<file path="src/rtl/alarm_pkg.sv">
// Shared state encoding and field widths for the alarm clock core and its helpers.
package alarm_pkg;

    typedef enum logic [1:0] {
        IDLE   = 2'd0,
        RING   = 2'd1,
        SNOOZE = 2'd2
    } state_e;

    localparam int HH_W        = 5;
    localparam int MM_W        = 6;
    localparam int SS_W        = 6;
    localparam int SEC_PER_MIN = 60;

endpackage

</file>
<file path="src/rtl/alarm_clock_core_sec_tick_gen.sv">
// One-second divider: adv is the strobe at the wrapping edge, sec_tick its registered echo.
module sec_tick_gen #(
    parameter int CLK_HZ = 100_000_000
) (
    input  logic clk,
    input  logic reset,
    input  logic clr,
    output logic adv,
    output logic sec_tick
);

    localparam int DIV_W = (CLK_HZ > 1) ? $clog2(CLK_HZ) : 1;
    localparam logic [DIV_W-1:0] DIV_LAST = DIV_W'(CLK_HZ - 1);

    logic [DIV_W-1:0] div_q, div_d;
    logic             sec_tick_q, sec_tick_d;

    // A clear restarts the second and suppresses any advance due on the same edge.
    always_comb begin
        adv        = (div_q == DIV_LAST) && !clr;
        div_d      = div_q + DIV_W'(1);
        if (clr || (div_q == DIV_LAST)) begin
            div_d = '0;
        end
        sec_tick_d = adv;
    end

    always_ff @(posedge clk or posedge reset) begin
        if (reset) begin
            div_q      <= '0;
            sec_tick_q <= 1'b0;
        end else begin
            div_q      <= div_d;
            sec_tick_q <= sec_tick_d;
        end
    end

    assign sec_tick = sec_tick_q;

endmodule

</file>
<file path="src/rtl/alarm_clock_core.sv">
// Time-of-day counter, alarm registers and the ring/snooze/timeout state machine.
module alarm_clock_core
    import alarm_pkg::*;
#(
    parameter int CLK_HZ         = 100_000_000,
    parameter int SNOOZE_MIN     = 5,
    parameter int RING_TIMEOUT_S = 60,
    parameter int HOURS_MOD      = 24
) (
    input  logic            clk,
    input  logic            reset,
    input  logic            set_time,
    input  logic            set_alarm,
    input  logic [HH_W-1:0] set_hh,
    input  logic [MM_W-1:0] set_mm,
    input  logic            alarm_en,
    input  logic            snooze_btn,
    input  logic            stop_btn,
    output logic [HH_W-1:0] hh,
    output logic [MM_W-1:0] mm,
    output logic [SS_W-1:0] ss,
    output logic            sec_tick,
    output logic            ringing,
    output logic            snoozing,
    output logic            flash,
    output logic            missed
);

    localparam int SNZ_LOAD = SNOOZE_MIN * SEC_PER_MIN;
    localparam int SNZ_W    = $clog2(SNZ_LOAD + 1);
    localparam int RING_W   = $clog2(RING_TIMEOUT_S + 1);

    localparam logic [HH_W-1:0]   HH_LAST    = HH_W'(HOURS_MOD - 1);
    localparam logic [MM_W-1:0]   MM_LAST    = MM_W'(SEC_PER_MIN - 1);
    localparam logic [SS_W-1:0]   SS_LAST    = SS_W'(SEC_PER_MIN - 1);
    localparam logic [SNZ_W-1:0]  SNZ_INIT   = SNZ_W'(SNZ_LOAD);
    localparam logic [RING_W-1:0] RING_LIMIT = RING_W'(RING_TIMEOUT_S);

    logic [HH_W-1:0]   hh_q, hh_d, inc_hh, al_hh_q, al_hh_d;
    logic [MM_W-1:0]   mm_q, mm_d, inc_mm, al_mm_q, al_mm_d;
    logic [SS_W-1:0]   ss_q, ss_d, inc_ss;
    state_e            state_q, state_d;
    logic [RING_W-1:0] ring_cnt_q, ring_cnt_d, ring_inc;
    logic [SNZ_W-1:0]  snz_cnt_q, snz_cnt_d, snz_dec;
    logic              flash_q, flash_d;
    logic              missed_q, missed_d;
    logic              ringing_q, ringing_d;
    logic              snoozing_q, snoozing_d;

    logic set_ok, load_time, load_alarm, adv, match, sec_tick_w;

    assign set_ok     = (set_hh <= HH_LAST) && (set_mm <= MM_LAST);
    assign load_time  = set_time && set_ok;
    assign load_alarm = set_alarm && set_ok;

    sec_tick_gen #(
        .CLK_HZ (CLK_HZ)
    ) u_sec_tick_gen (
        .clk      (clk),
        .reset    (reset),
        .clr      (load_time),
        .adv      (adv),
        .sec_tick (sec_tick_w)
    );

    // Full carry chain resolves in one edge; a valid load overrides the advance.
    always_comb begin
        inc_ss = ss_q + SS_W'(1);
        inc_mm = mm_q;
        inc_hh = hh_q;
        if (ss_q == SS_LAST) begin
            inc_ss = '0;
            if (mm_q == MM_LAST) begin
                inc_mm = '0;
                inc_hh = (hh_q == HH_LAST) ? '0 : hh_q + HH_W'(1);
            end else begin
                inc_mm = mm_q + MM_W'(1);
            end
        end

        hh_d = hh_q;
        mm_d = mm_q;
        ss_d = ss_q;
        if (load_time) begin
            hh_d = set_hh;
            mm_d = set_mm;
            ss_d = '0;
        end else if (adv) begin
            hh_d = inc_hh;
            mm_d = inc_mm;
            ss_d = inc_ss;
        end

        al_hh_d = load_alarm ? set_hh : al_hh_q;
        al_mm_d = load_alarm ? set_mm : al_mm_q;
    end

    // Only a real second advance can hit the alarm; loading the time never does.
    assign match = adv && alarm_en && (inc_ss == '0) &&
                   (inc_mm == al_mm_q) && (inc_hh == al_hh_q);

    always_comb begin
        state_d    = state_q;
        ring_cnt_d = ring_cnt_q;
        snz_cnt_d  = snz_cnt_q;
        flash_d    = flash_q;
        missed_d   = missed_q;
        ring_inc   = ring_cnt_q + RING_W'(1);
        snz_dec    = snz_cnt_q - SNZ_W'(1);

        if (!alarm_en) begin
            state_d = IDLE;
        end else begin
            case (state_q)
                IDLE: begin
                    if (stop_btn) begin
                        missed_d = 1'b0;
                    end
                    if (match) begin
                        state_d    = RING;
                        ring_cnt_d = '0;
                        flash_d    = 1'b0;
                    end
                end
                RING: begin
                    if (stop_btn) begin
                        state_d  = IDLE;
                        missed_d = 1'b0;
                    end else if (snooze_btn) begin
                        state_d   = SNOOZE;
                        snz_cnt_d = SNZ_INIT;
                    end else if (adv) begin
                        if (ring_inc == RING_LIMIT) begin
                            state_d  = IDLE;
                            missed_d = 1'b1;
                        end else begin
                            ring_cnt_d = ring_inc;
                            flash_d    = !flash_q;
                        end
                    end
                end
                SNOOZE: begin
                    if (stop_btn) begin
                        state_d = IDLE;
                    end else if (adv) begin
                        snz_cnt_d = snz_dec;
                        if (snz_dec == '0) begin
                            state_d    = RING;
                            ring_cnt_d = '0;
                            flash_d    = 1'b0;
                        end
                    end
                end
                default: begin
                    state_d = IDLE;
                end
            endcase
        end

        if (state_d != RING) begin
            flash_d = 1'b0;
        end
        ringing_d  = (state_d == RING);
        snoozing_d = (state_d == SNOOZE);
    end

    always_ff @(posedge clk or posedge reset) begin
        if (reset) begin
            hh_q       <= '0;
            mm_q       <= '0;
            ss_q       <= '0;
            al_hh_q    <= '0;
            al_mm_q    <= '0;
            state_q    <= IDLE;
            ring_cnt_q <= '0;
            snz_cnt_q  <= '0;
            flash_q    <= 1'b0;
            missed_q   <= 1'b0;
            ringing_q  <= 1'b0;
            snoozing_q <= 1'b0;
        end else begin
            hh_q       <= hh_d;
            mm_q       <= mm_d;
            ss_q       <= ss_d;
            al_hh_q    <= al_hh_d;
            al_mm_q    <= al_mm_d;
            state_q    <= state_d;
            ring_cnt_q <= ring_cnt_d;
            snz_cnt_q  <= snz_cnt_d;
            flash_q    <= flash_d;
            missed_q   <= missed_d;
            ringing_q  <= ringing_d;
            snoozing_q <= snoozing_d;
        end
    end

    assign hh       = hh_q;
    assign mm       = mm_q;
    assign ss       = ss_q;
    assign sec_tick = sec_tick_w;
    assign ringing  = ringing_q;
    assign snoozing = snoozing_q;
    assign flash    = flash_q;
    assign missed   = missed_q;

endmodule

</file>
<file path="config.mk">
export PLATFORM = ihp-sg13g2
export DESIGN_NAME = alarm_clock_core
export DESIGN_NICKNAME = d
export VERILOG_FILES = /design/src/rtl/alarm_pkg.sv /design/src/rtl/alarm_clock_core_sec_tick_gen.sv /design/src/rtl/alarm_clock_core.sv
export SDC_FILE = /design/constraint.sdc
export NUM_CORES = 1
export LEC_CHECK = 0
export BUFFER_PORTS_ARGS = -buffer_cell sg13g2_buf_2
export CAP_MARGIN = 25
export CORE_ASPECT_RATIO = 1.2
export CORE_UTILIZATION = 45
export DETAILED_ROUTE_END_ITERATION = 8
export PLACE_DENSITY = 0.66
export SLEW_MARGIN = 20
export SYNTH_ARGS = -nofsm -noshare
export SYNTH_HDL_FRONTEND = slang
export SYNTH_SLANG_ARGS = --single-unit
export TNS_END_PERCENT = 1
</file>
<file path="constraint.sdc">
create_clock -name clk -period 2.3 [get_ports clk]
set_clock_uncertainty 0.15 [all_clocks]
set_input_delay 0.115 -clock clk [delete_from_list [all_inputs] [get_ports clk]]
set_output_delay 0.115 -clock clk [all_outputs]
set_load 0.05 [all_outputs]
</file>
=== Yosys cells after proc, flatten, opt, wreduce, memory -nomap -nowiden ===
Index checks and enable logic that the tools add are counted.

* Register bits after elaboration: 77
* Bits in latches: 0
* Bits in writable memories: 0
* Memory bits (read-only): 0
* Input bits: 18
* Output and inout port bits: 22
* Word-level logic and storage cells: 133
* Memories kept: 0

* $add $sub $neg: 6
* $mul: 0
* Div/mod/pow operators: 0
* $lt $le $gt $ge: 2
* Eq/ne operators: 33
* Shift operators: 0
* Mux-type cells: 54
* Bitwise logic cells: 0
* Reductions and logical operators: 24

{| class="wikitable"
|+ Operators by type and width
! operator !! number
|-
| 6-bit 2-to-1 mux || 15
|-
| 9-bit 2-to-1 mux || 4
|-
| 3-bit != test (second input constant) || 11
|-
| 27-bit by 1-bit adder with 27-bit output (second input constant) || 1
|-
| 27-bit equality test (second input constant) || 1
|-
| 27-bit 2-to-1 mux || 1
|-
| 5-bit 2-to-1 mux || 5
|-
| 2-bit != test (second input constant) || 10
|-
| 10-bit AND reduction || 2
|-
| 6-bit by 1-bit adder with 6-bit output (second input constant) || 3
|-
| 6-bit equality test (second input constant) || 3
|-
| 2-bit 2-to-1 mux || 9
|-
| 6-bit one-hot mux with 3 select lines || 1
|-
| 9-bit one-hot mux with 2 select lines || 1
|-
| 1-bit 2-to-1 mux || 15
|-
| 6-bit AND reduction || 2
|-
| 9-bit zero test || 1
|-
| 9-bit by 1-bit subtractor with 9-bit output (second input constant) || 1
|-
| 1-bit logical AND || 8
|-
| 2-bit nonzero test || 4
|-
| 6-bit equality test || 1
|-
| 6-bit <= comparator (second input constant) || 1
|-
| 6-bit zero test || 1
|-
| 2-bit one-hot mux with 3 select lines || 1
|-
| 14 further kinds || 17
|}

=== Logic depth before layout (Yosys ltp) ===
Gate-level depths: netlist of run 1.

* Depth after elaboration: 15
* Depth in mapped cells: 12
* Mapped depth without buffers: 8

=== Modules after synthesis ===
Synthesis of run 1 repeated with hierarchy kept, for this count alone.

* Cell total of the unflattened synthesis: 515
* Area total of the unflattened synthesis: 8179.1 um^2

{| class="wikitable"
|+ Modules (own cells, without submodules)
! module !! times used !! cells each !! area an instance (um^2) !! sequential area each (um^2)
|-
| alarm_clock_core || 1 || 345 || 5267.0 || 2302.5
|-
| sec_tick_gen || 1 || 170 || 2912.1 || 1371.7
|}

=== Worst setup path before layout of run 1 ===
Ideal clock, no wire load.

* Path kind: register -> register
* Start: register ss_q[3] (netlist: ss[3])
* End: register ring_cnt_q[1]
* Data arrival time: 1721 ps
* Setup slack: 304 ps
* Cell stages (with the launch flop): 13
* Clock period less this slack: 1996 ps
* Cell sequence: dfrbpq_1 buf_16 and3_2 buf_2 nand3_1 buf_2 or3_1 a221oi_1 nand4_1 or4_1 buf_4 a221oi_1 o21ai_1

* Cells in the longest elaborated chain, start to end: 8
* Elaborated cells between the ends (all ways): 13
* Classes of those cells: add/sub (1); eq/ne (4); mux (3); reduce/logical (5)

{| class="wikitable"
|+ Ends and longest elaborated chain
! item !! RTL line !! RTL
|-
| start: declaration || alarm_clock_core.sv:41 || <nowiki>logic [SS_W-1:0] ss_q, ss_d, inc_ss;</nowiki>
|-
| start signal: assignment || alarm_clock_core.sv:184 || <nowiki>ss_q <= ss_d;</nowiki>
|-
| 6-bit by 1-bit adder with 6-bit output / 6-bit equality test (equally long branches) || alarm_clock_core.sv:68, alarm_clock_core.sv:71 ||
|-
| 6-bit 2-to-1 mux || alarm_clock_core.sv:71 || <nowiki>if (ss_q == SS_LAST) begin</nowiki>
|-
| 6-bit zero test || alarm_clock_core.sv:99 || <nowiki>assign match = adv && alarm_en && (inc_ss == '0) &&</nowiki>
|-
| 1-bit logical AND (2 in series) || alarm_clock_core.sv:99 ||
|-
| 1-bit logical AND * || alarm_clock_core.sv:100 || <nowiki>(inc_mm == al_mm_q) && (inc_hh == al_hh_q);</nowiki>
|-
| 2-bit != test (no line) * || - ||
|-
| 10-bit AND reduction (no line) * || - ||
|-
| end signal: assignment || alarm_clock_core.sv:188 || <nowiki>ring_cnt_q <= ring_cnt_d;</nowiki>
|-
| end: declaration || alarm_clock_core.sv:43 || <nowiki>logic [RING_W-1:0] ring_cnt_q, ring_cnt_d, ring_inc;</nowiki>
|}

Mark *: on every way between the ends. The rest lies on a longest branch, timed or not.
A chain may end at the register's enable or synchronous reset.

=== Worst setup path after layout of run 1 ===
* Start: register u_sec_tick_gen.div_q[5]
* End: register ring_cnt_q[3]

* Cells in the longest elaborated chain, start to end: 8
* Elaborated cells between the ends (all ways): 10
* Classes of those cells: eq/ne (4); reduce/logical (6)

{| class="wikitable"
|+ Ends and longest elaborated chain
! item !! RTL line !! RTL
|-
| start: declaration || alarm_clock_core_sec_tick_gen.sv:15 || <nowiki>logic [DIV_W-1:0] div_q, div_d;</nowiki>
|-
| start signal: assignment || alarm_clock_core_sec_tick_gen.sv:33 || <nowiki>div_q <= div_d;</nowiki>
|-
| 27-bit equality test * || alarm_clock_core_sec_tick_gen.sv:20 || <nowiki>adv = (div_q == DIV_LAST) && !clr;</nowiki>
|-
| 1-bit logical AND * || alarm_clock_core_sec_tick_gen.sv:20 ||
|-
| 1-bit logical AND (3 in series) || alarm_clock_core.sv:99 ||
|-
| 1-bit logical AND || alarm_clock_core.sv:100 ||
|-
| 2-bit != test (no line) || - ||
|-
| 10-bit AND reduction (no line) * || - ||
|}

Marked as above.

==> results of run 1 <==
-- through the flow --
| step | util | area (µm²) | setup WS [ps] |
|---|---|---|---|
| finish | 0.535 | 9290 | 240 |
| global route | 0.535 | 9290 | 58.2 |
| CTS | 0.535 | 9290 | 227 |
| detailed placement | 0.475 | 8250 | 264 |
| global placement | 0.475 | 8250 | 330 |
| floorplan | - | 7950 | 304 |
-- state kept, by name (all words and copies together) (netlist names), 5 cells and up --
name,flops
al_hh_q,5
al_mm_q,6
hh,5
mm,6
ring_cnt_q,6
snz_cnt_q,9
ss,6
u_sec_tick_gen.div_q,27
-- power breakdown --
group	internal [mW]	total [mW]	switching, mW
Clock	1.05	1.47	0.425
Sequential	1.83	1.89	0.0543
Combinational	0.135	0.316	0.180
Total	3.01	3.68	0.660
-- cell usage after synthesis, types with 5 or more instances --
cell type	instances
nand3_1	28
o21ai_1	48
dfrbpq_1	75
a21o_1	5
nand2b_1	13
a221oi_1	9
and4_1	6
a21oi_1	13
buf_2	10
buf_1	19
nor2_1	60
nor4_1	6
nor2b_1	9
xnor2_1	19
mux2_1	20
nand4_1	14
and2_1	10
a22oi_1	6
nand2_1	36
nor3_1	13
inv_1	27
xor2_1	23
-- cell type report --
class / count / area (µm²) / share of cell area
Clock buffer: 17 / 749 / 0.0807
Sequential cell: 75 / 3670 / 0.396
Multi-Input combinational cell: 365 / 3820 / 0.411
Timing Repair Buffer: 90 / 871 / 0.0937
Inverter: 27 / 147 / 0.0158
Clock inverter: 5 / 27.2 / 0.00293
-- kinds of logic (layout without fill, tap and decap cells) --
kind of cell              count (synthesis)  count (layout)  share of synthesized area
muxes                                    20              20                     0.0456
xor gates and xnor gates                 42              42                     0.0766
buffers and inverters                    59             139                     0.0577
DFF                                      75              75                      0.462
AOI/OAI and AO/OA                        82              82                      0.104
and+or+nand+nor                         221             221                      0.254
-- worst max-delay path: stages (launching register included) --
cell	delay, ps
dfrbpq_1	220
nand4_1	230
nor2_2	200
nand4_1	250
nor4_2	170
nand4_1	170
or4_1	280
a221oi_1	170
o21ai_1	80
-- per-layer routing --
layer,global-route usage,up-vias,part of all wire
Metal1,-,1933,-
Metal4,0,0,0.019
Metal5,0,-,0
Metal3,0.106,57,0.41
Metal2,0.195,1714,0.57
-- what timing repair did --
item | in CTS | in global routing
hold buffers | 16 | 0
endpoints found under the hold margin | 26 | 0
endpoints found under the setup margin | 0 | 0
-- how the worst max path moves through the flow --
stage | start | to | slack [ps] | cells after the start
global placement | mm[0] | ring_cnt_q[0] | 330 | 9
floorplan | ss[3] | ring_cnt_q[1] | 300 | 12
CTS | u_sec_tick_gen.div_q[5] | ring_cnt_q[3] | 230 | 8
global route | u_sec_tick_gen.div_q[5] | ring_cnt_q[3] | 60 | 8
finish | u_sec_tick_gen.div_q[5] | ring_cnt_q[3] | 240 | 8
detailed placement | u_sec_tick_gen.div_q[5] | ring_cnt_q[3] | 260 | 8
==> flow_metrics.py, run 1 <==
metrics = {
    "floorplanning": {
        "dieArea_mm2": 0.0282,
        "rows": 38,
        "initial_core_util": 0.458,
        "io-pin-count": 40,
        "core_mm2": 0.0174,
        "tap_cells": 0,
        "die-height_um": 181,
        "fp.dieW_um": 156,
    },
    "routing": {
        "post_drt_wl_per_cell_um": 25.0,
        "wl_um": 14500,
        "vias": 3704,
        "drc": 0,
        "ant_nets": 0,
        "drt_iter0_markers": 215,
        "via_per_inst": 6.40,
        "dr_wl_metal3_um": 5890,
        "wl_metal2_um": 8330,
        "wl_metal4_um": 282,
        "firstDrtPassIters": 4,
    },
    "worst_setup_path": {
        "path_class": "flop to flop",
        "cp.required_ps": 2310,
        "crit_arrival_ps": 2070,
        "cp_max_fo": 7,
        "r2r-end": "ring_cnt_q[3]",
        "end_kind": "flop",
        "rr_worst_depth": 8,
        "worstReg2RegStart": "u_sec_tick_gen.div_q[5]",
        "startpoint_type": "flop",
        "worst-r2r-setup-slack_ps": 240,
    },
    "yosys": {
        "yosys_warnings": 1,
        "syn_area_per_cell_um2": 15.9,
        "synth-main-ff-cell": "dfrbpq_1",
        "synth-seq-cells": 75,
        "yosysSeqAreaShare": 0.462,
        "synth_top_area_cell": "dfrbpq_1",
        "netlist_area_mm2": 0.00795,
        "synth_nets": 517,
        "synth_top_area_frac": 0.462,
        "synth_cell_types": 36,
        "synth_area_leaders": "dfrbpq_1, nor2_1, o21ai_1",
        "postSynthCellCount": 499,
    },
    "grt": {
        "grt_usage": 0.0732,
        "grt_pass1_vias": 3769,
        "grt-ovfl-total": 0,
        "grt_first_pass_wirelength_um": 23900,
        "antenna_found_initial": 0,
        "grt_max_degree": 17,
    },
    "sta": {
        "min_period_over_period": 0.895,
        "setup_viol": 0,
        "maxSlewViolCount": 0,
        "timing.slew.headroom": 0.868,
        "hold_viol_final": 0,
        "fmax_mhz": 486,
        "tns_ps": 0,
        "period_needed_ps": 2060,
        "worst_slew_pin_slew_ps": 332,
        "whs_ps": 25.6,
        "grt_setup_unrepaired": "false",
        "drv_fanout": 1,
    },
    "finish": {
        "nFillCells": 945,
        "n_antenna_cell": 0,
        "fin_cells": 579,
        "drive_gt1_frac": 0.123,
        "final_common_cell": "dfrbpq_1",
        "final_cell_mix": "dfrbpq_1, nor2_1, o21ai_1",
        "nNetsFinal": 594,
        "syn_to_final_growth_pct": 16.8,
    },
    "pwr": {
        "ir_worst_vdd_uv": 13100,
        "power_density_mw_per_mm2": 396,
        "p_leak_nw": 566,
        "power_mw": 3.68,
    },
    "outcome": {
        "failed_checks": "fanout limit",
        "status": "finished, violations left",
    },
    "clock_tree": {
        "cts_resized": 0,
        "clock-sinks": 75,
        "path_clk_slew_ps": 30,
        "cts_setup_buffers": 0,
        "cts_tree": "built",
        "root_buffer": "buf_8",
        "cts_buffer_depth": 2,
        "cts_made_buffers": 17,
        "h-tree-depth": 4,
        "insertion_delay_ps": 290,
    },
    "placed_design": {
        "port_buffers": 39,
        "place_congestion": 0.479,
        "dp_hpwl_um": 11200,
        "dp.cells": 541,
    },
    "run": {
        "cap_violations": 0,
    },
    "worst_hold_path": {
        "hp-class": "input port to asynchronous set/reset pin",
    },
}
(Power assumes the default switching activity.)
==> inputs of run 2 (changes only) <==
- CORE_MARGIN: not set -> 20
==> flow_metrics.py, run 2 (same netlist as run 1, synthesis figures left out) <==
metrics = {
    "floorplanning": {
        "rows": 37,
        "core_mm2": 0.0169,
        "fp.dieW_um": 161,
        "tap_cells": 0,
        "initial_core_util": 0.470,
        "die-height_um": 186,
        "io-pin-count": 40,
        "dieArea_mm2": 0.0300,
    },
    "finish": {
        "fin_cells": 575,
        "regArea_mm2": 0.00367,
        "n_antenna_cell": 0,
        "nNetsFinal": 590,
        "syn_to_final_growth_pct": 16.5,
        "largest_register_ffs": 27,
        "final_cell_mix": "dfrbpq_1, nor2_1, o21ai_1",
        "fin_util": 0.548,
        "reg_top3": "u_sec_tick_gen.div_q x27, snz_cnt_q x9",
        "final_common_cell": "dfrbpq_1",
        "nFillCells": 895,
        "drive_gt1_frac": 0.122,
        "multi_input_comb_area_mm2": 0.00382,
        "top_register": "u_sec_tick_gen.div_q",
    },
    "grt": {
        "grt_pass1_vias": 3730,
        "grt_first_pass_wirelength_um": 23200,
        "antenna_found_initial": 0,
        "grt-ovfl-total": 0,
        "grt_usage": 0.0677,
        "grt_max_degree": 17,
    },
    "clock_tree": {
        "cts_made_buffers": 17,
        "insertion_delay_ps": 290,
        "cts_resized": 0,
        "cts_buffer_depth": 2,
        "h-tree-depth": 4,
        "cts_setup_buffers": 0,
        "cts_tree": "built",
        "path_clk_slew_ps": 30,
        "root_buffer": "buf_8",
        "clock-sinks": 75,
    },
    "sta": {
        "min_period_over_period": 0.920,
        "grt_setup_unrepaired": "false",
        "tns_ps": 0,
        "maxSlewViolCount": 0,
        "drv_fanout": 1,
        "fmax_mhz": 473,
        "hold_viol_final": 0,
        "timing.slew.headroom": 0.824,
        "worst_slew_pin_slew_ps": 441,
        "period_needed_ps": 2120,
        "fin_ws_ps": 184,
        "setup_viol": 0,
    },
    "worst_setup_path": {
        "cpMaxStageDelayCell": "nor3_2",
        "path_class": "flop to flop",
        "crit_arrival_ps": 2140,
        "cp_max_fo": 8,
        "end_kind": "flop",
        "cpMostUsedCell": "mux2_1",
        "startpoint_type": "flop",
        "crit_family": "simple AND/OR/NAND/NOR gates",
        "path_depth": 8,
        "critPathMaxStageDelay_ps": 310,
        "crit_path_cell_trace": "nand3_1 > nor3_2 > nand2_2 > mux2_1 > a221oi_1 > nor3_1 > a22oi_1 > mux2_1",
        "rr_worst_depth": 8,
        "crit_buf_inv": 0,
        "cp.required_ps": 2320,
    },
    "placed_design": {
        "place_congestion": 0.482,
        "preCtsSetupSlack_ps": 210,
        "dp.cells": 536,
        "dp_hpwl_um": 11000,
        "port_buffers": 39,
    },
    "routing": {
        "wl_um": 14400,
        "drc": 0,
        "post_drt_wl_per_cell_um": 25.1,
        "via_per_inst": 6.56,
        "drt_iter0_markers": 181,
        "ant_nets": 0,
        "firstDrtPassIters": 6,
        "vias": 3773,
    },
    "run": {
        "cap_violations": 0,
    },
    "outcome": {
        "status": "finished, violations left",
        "failed_checks": "fanout limit",
    },
    "pwr": {
        "ir_worst_vdd_uv": 10300,
        "power_density_mw_per_mm2": 397,
        "p_leak_nw": 541,
    },
    "worst_hold_path": {
        "hp-class": "input port to asynchronous set/reset pin",
    },
}
-- run 2: cell types whose count changed in the layout (fill, tap and decap cells not counted) --
cell,delta
buf_1,-4
buf_2,-1
dlygate4sd3_1,+1
-- run 2: path summary, 6_finish.rpt --
check                             start                  endpoint  slack, ps
max                               ss[3]             ring_cnt_q[0]        180
min                               reset  u_sec_tick_gen.div_q[16]         10
max reg2reg                       ss[3]             ring_cnt_q[0]        180
min reg2reg                snz_cnt_q[4]              snz_cnt_q[4]        140
max in group asynchronous         reset                     mm[2]       1460
min in group clk               set_time                     hh[3]         20
-- run 2: metal layers --
metal	track usage	wire (µm)
Metal5	0	0
Metal3	0.0981	5970
Metal4	0	484
Metal2	0.184	7950
-- run 2: timing repair --
| item | in CTS | in global routing |
|---|---|---|
| endpoints found under the hold margin | 26 | 0 |
| setup endpoints to repair | 0 | 0 |
| hold buffers | 17 | 0 |
-- run 2: final cells by class --
type / instances / area share
inverters: 27 / 0.0159
clock buffers: 17 / 0.0809
clock inverters: 5 / 0.00294
multi-input cells: 365 / 0.412
repair buffers: 86 / 0.0916
flip-flops and latches: 75 / 0.396
-- run 2: where the power goes --
group	switching (mW)	total (mW)	internal, mW
logic	0.175	0.310	0.135
registers	0.0559	1.89	1.83
clock network	0.436	1.48	1.05
total	0.667	3.68	3.01
-- run 2: per-stage QoR --
| step | total power [mW] | area (µm²) | hold WS, ps |
|---|---|---|---|
| floorplan | 2.11 | 7950 | 43.8 |
| global placement | 2.19 | 8210 | 132 |
| detailed placement | 2.20 | 8210 | 135 |
| CTS | 3.71 | 9270 | 2.13 |
| global route | 3.79 | 9270 | 22.1 |
| finish | 3.68 | 9270 | 11.8 |
-- run 2: worst register-to-register path: stages (launching register included) --
cell and delay, ps:
dfrbpq_1 260, nand3_1 200, nor3_2 310, nand2_2 120, mux2_1 150, a221oi_1 220, nor3_1 80, a22oi_1 280
mux2_1 230
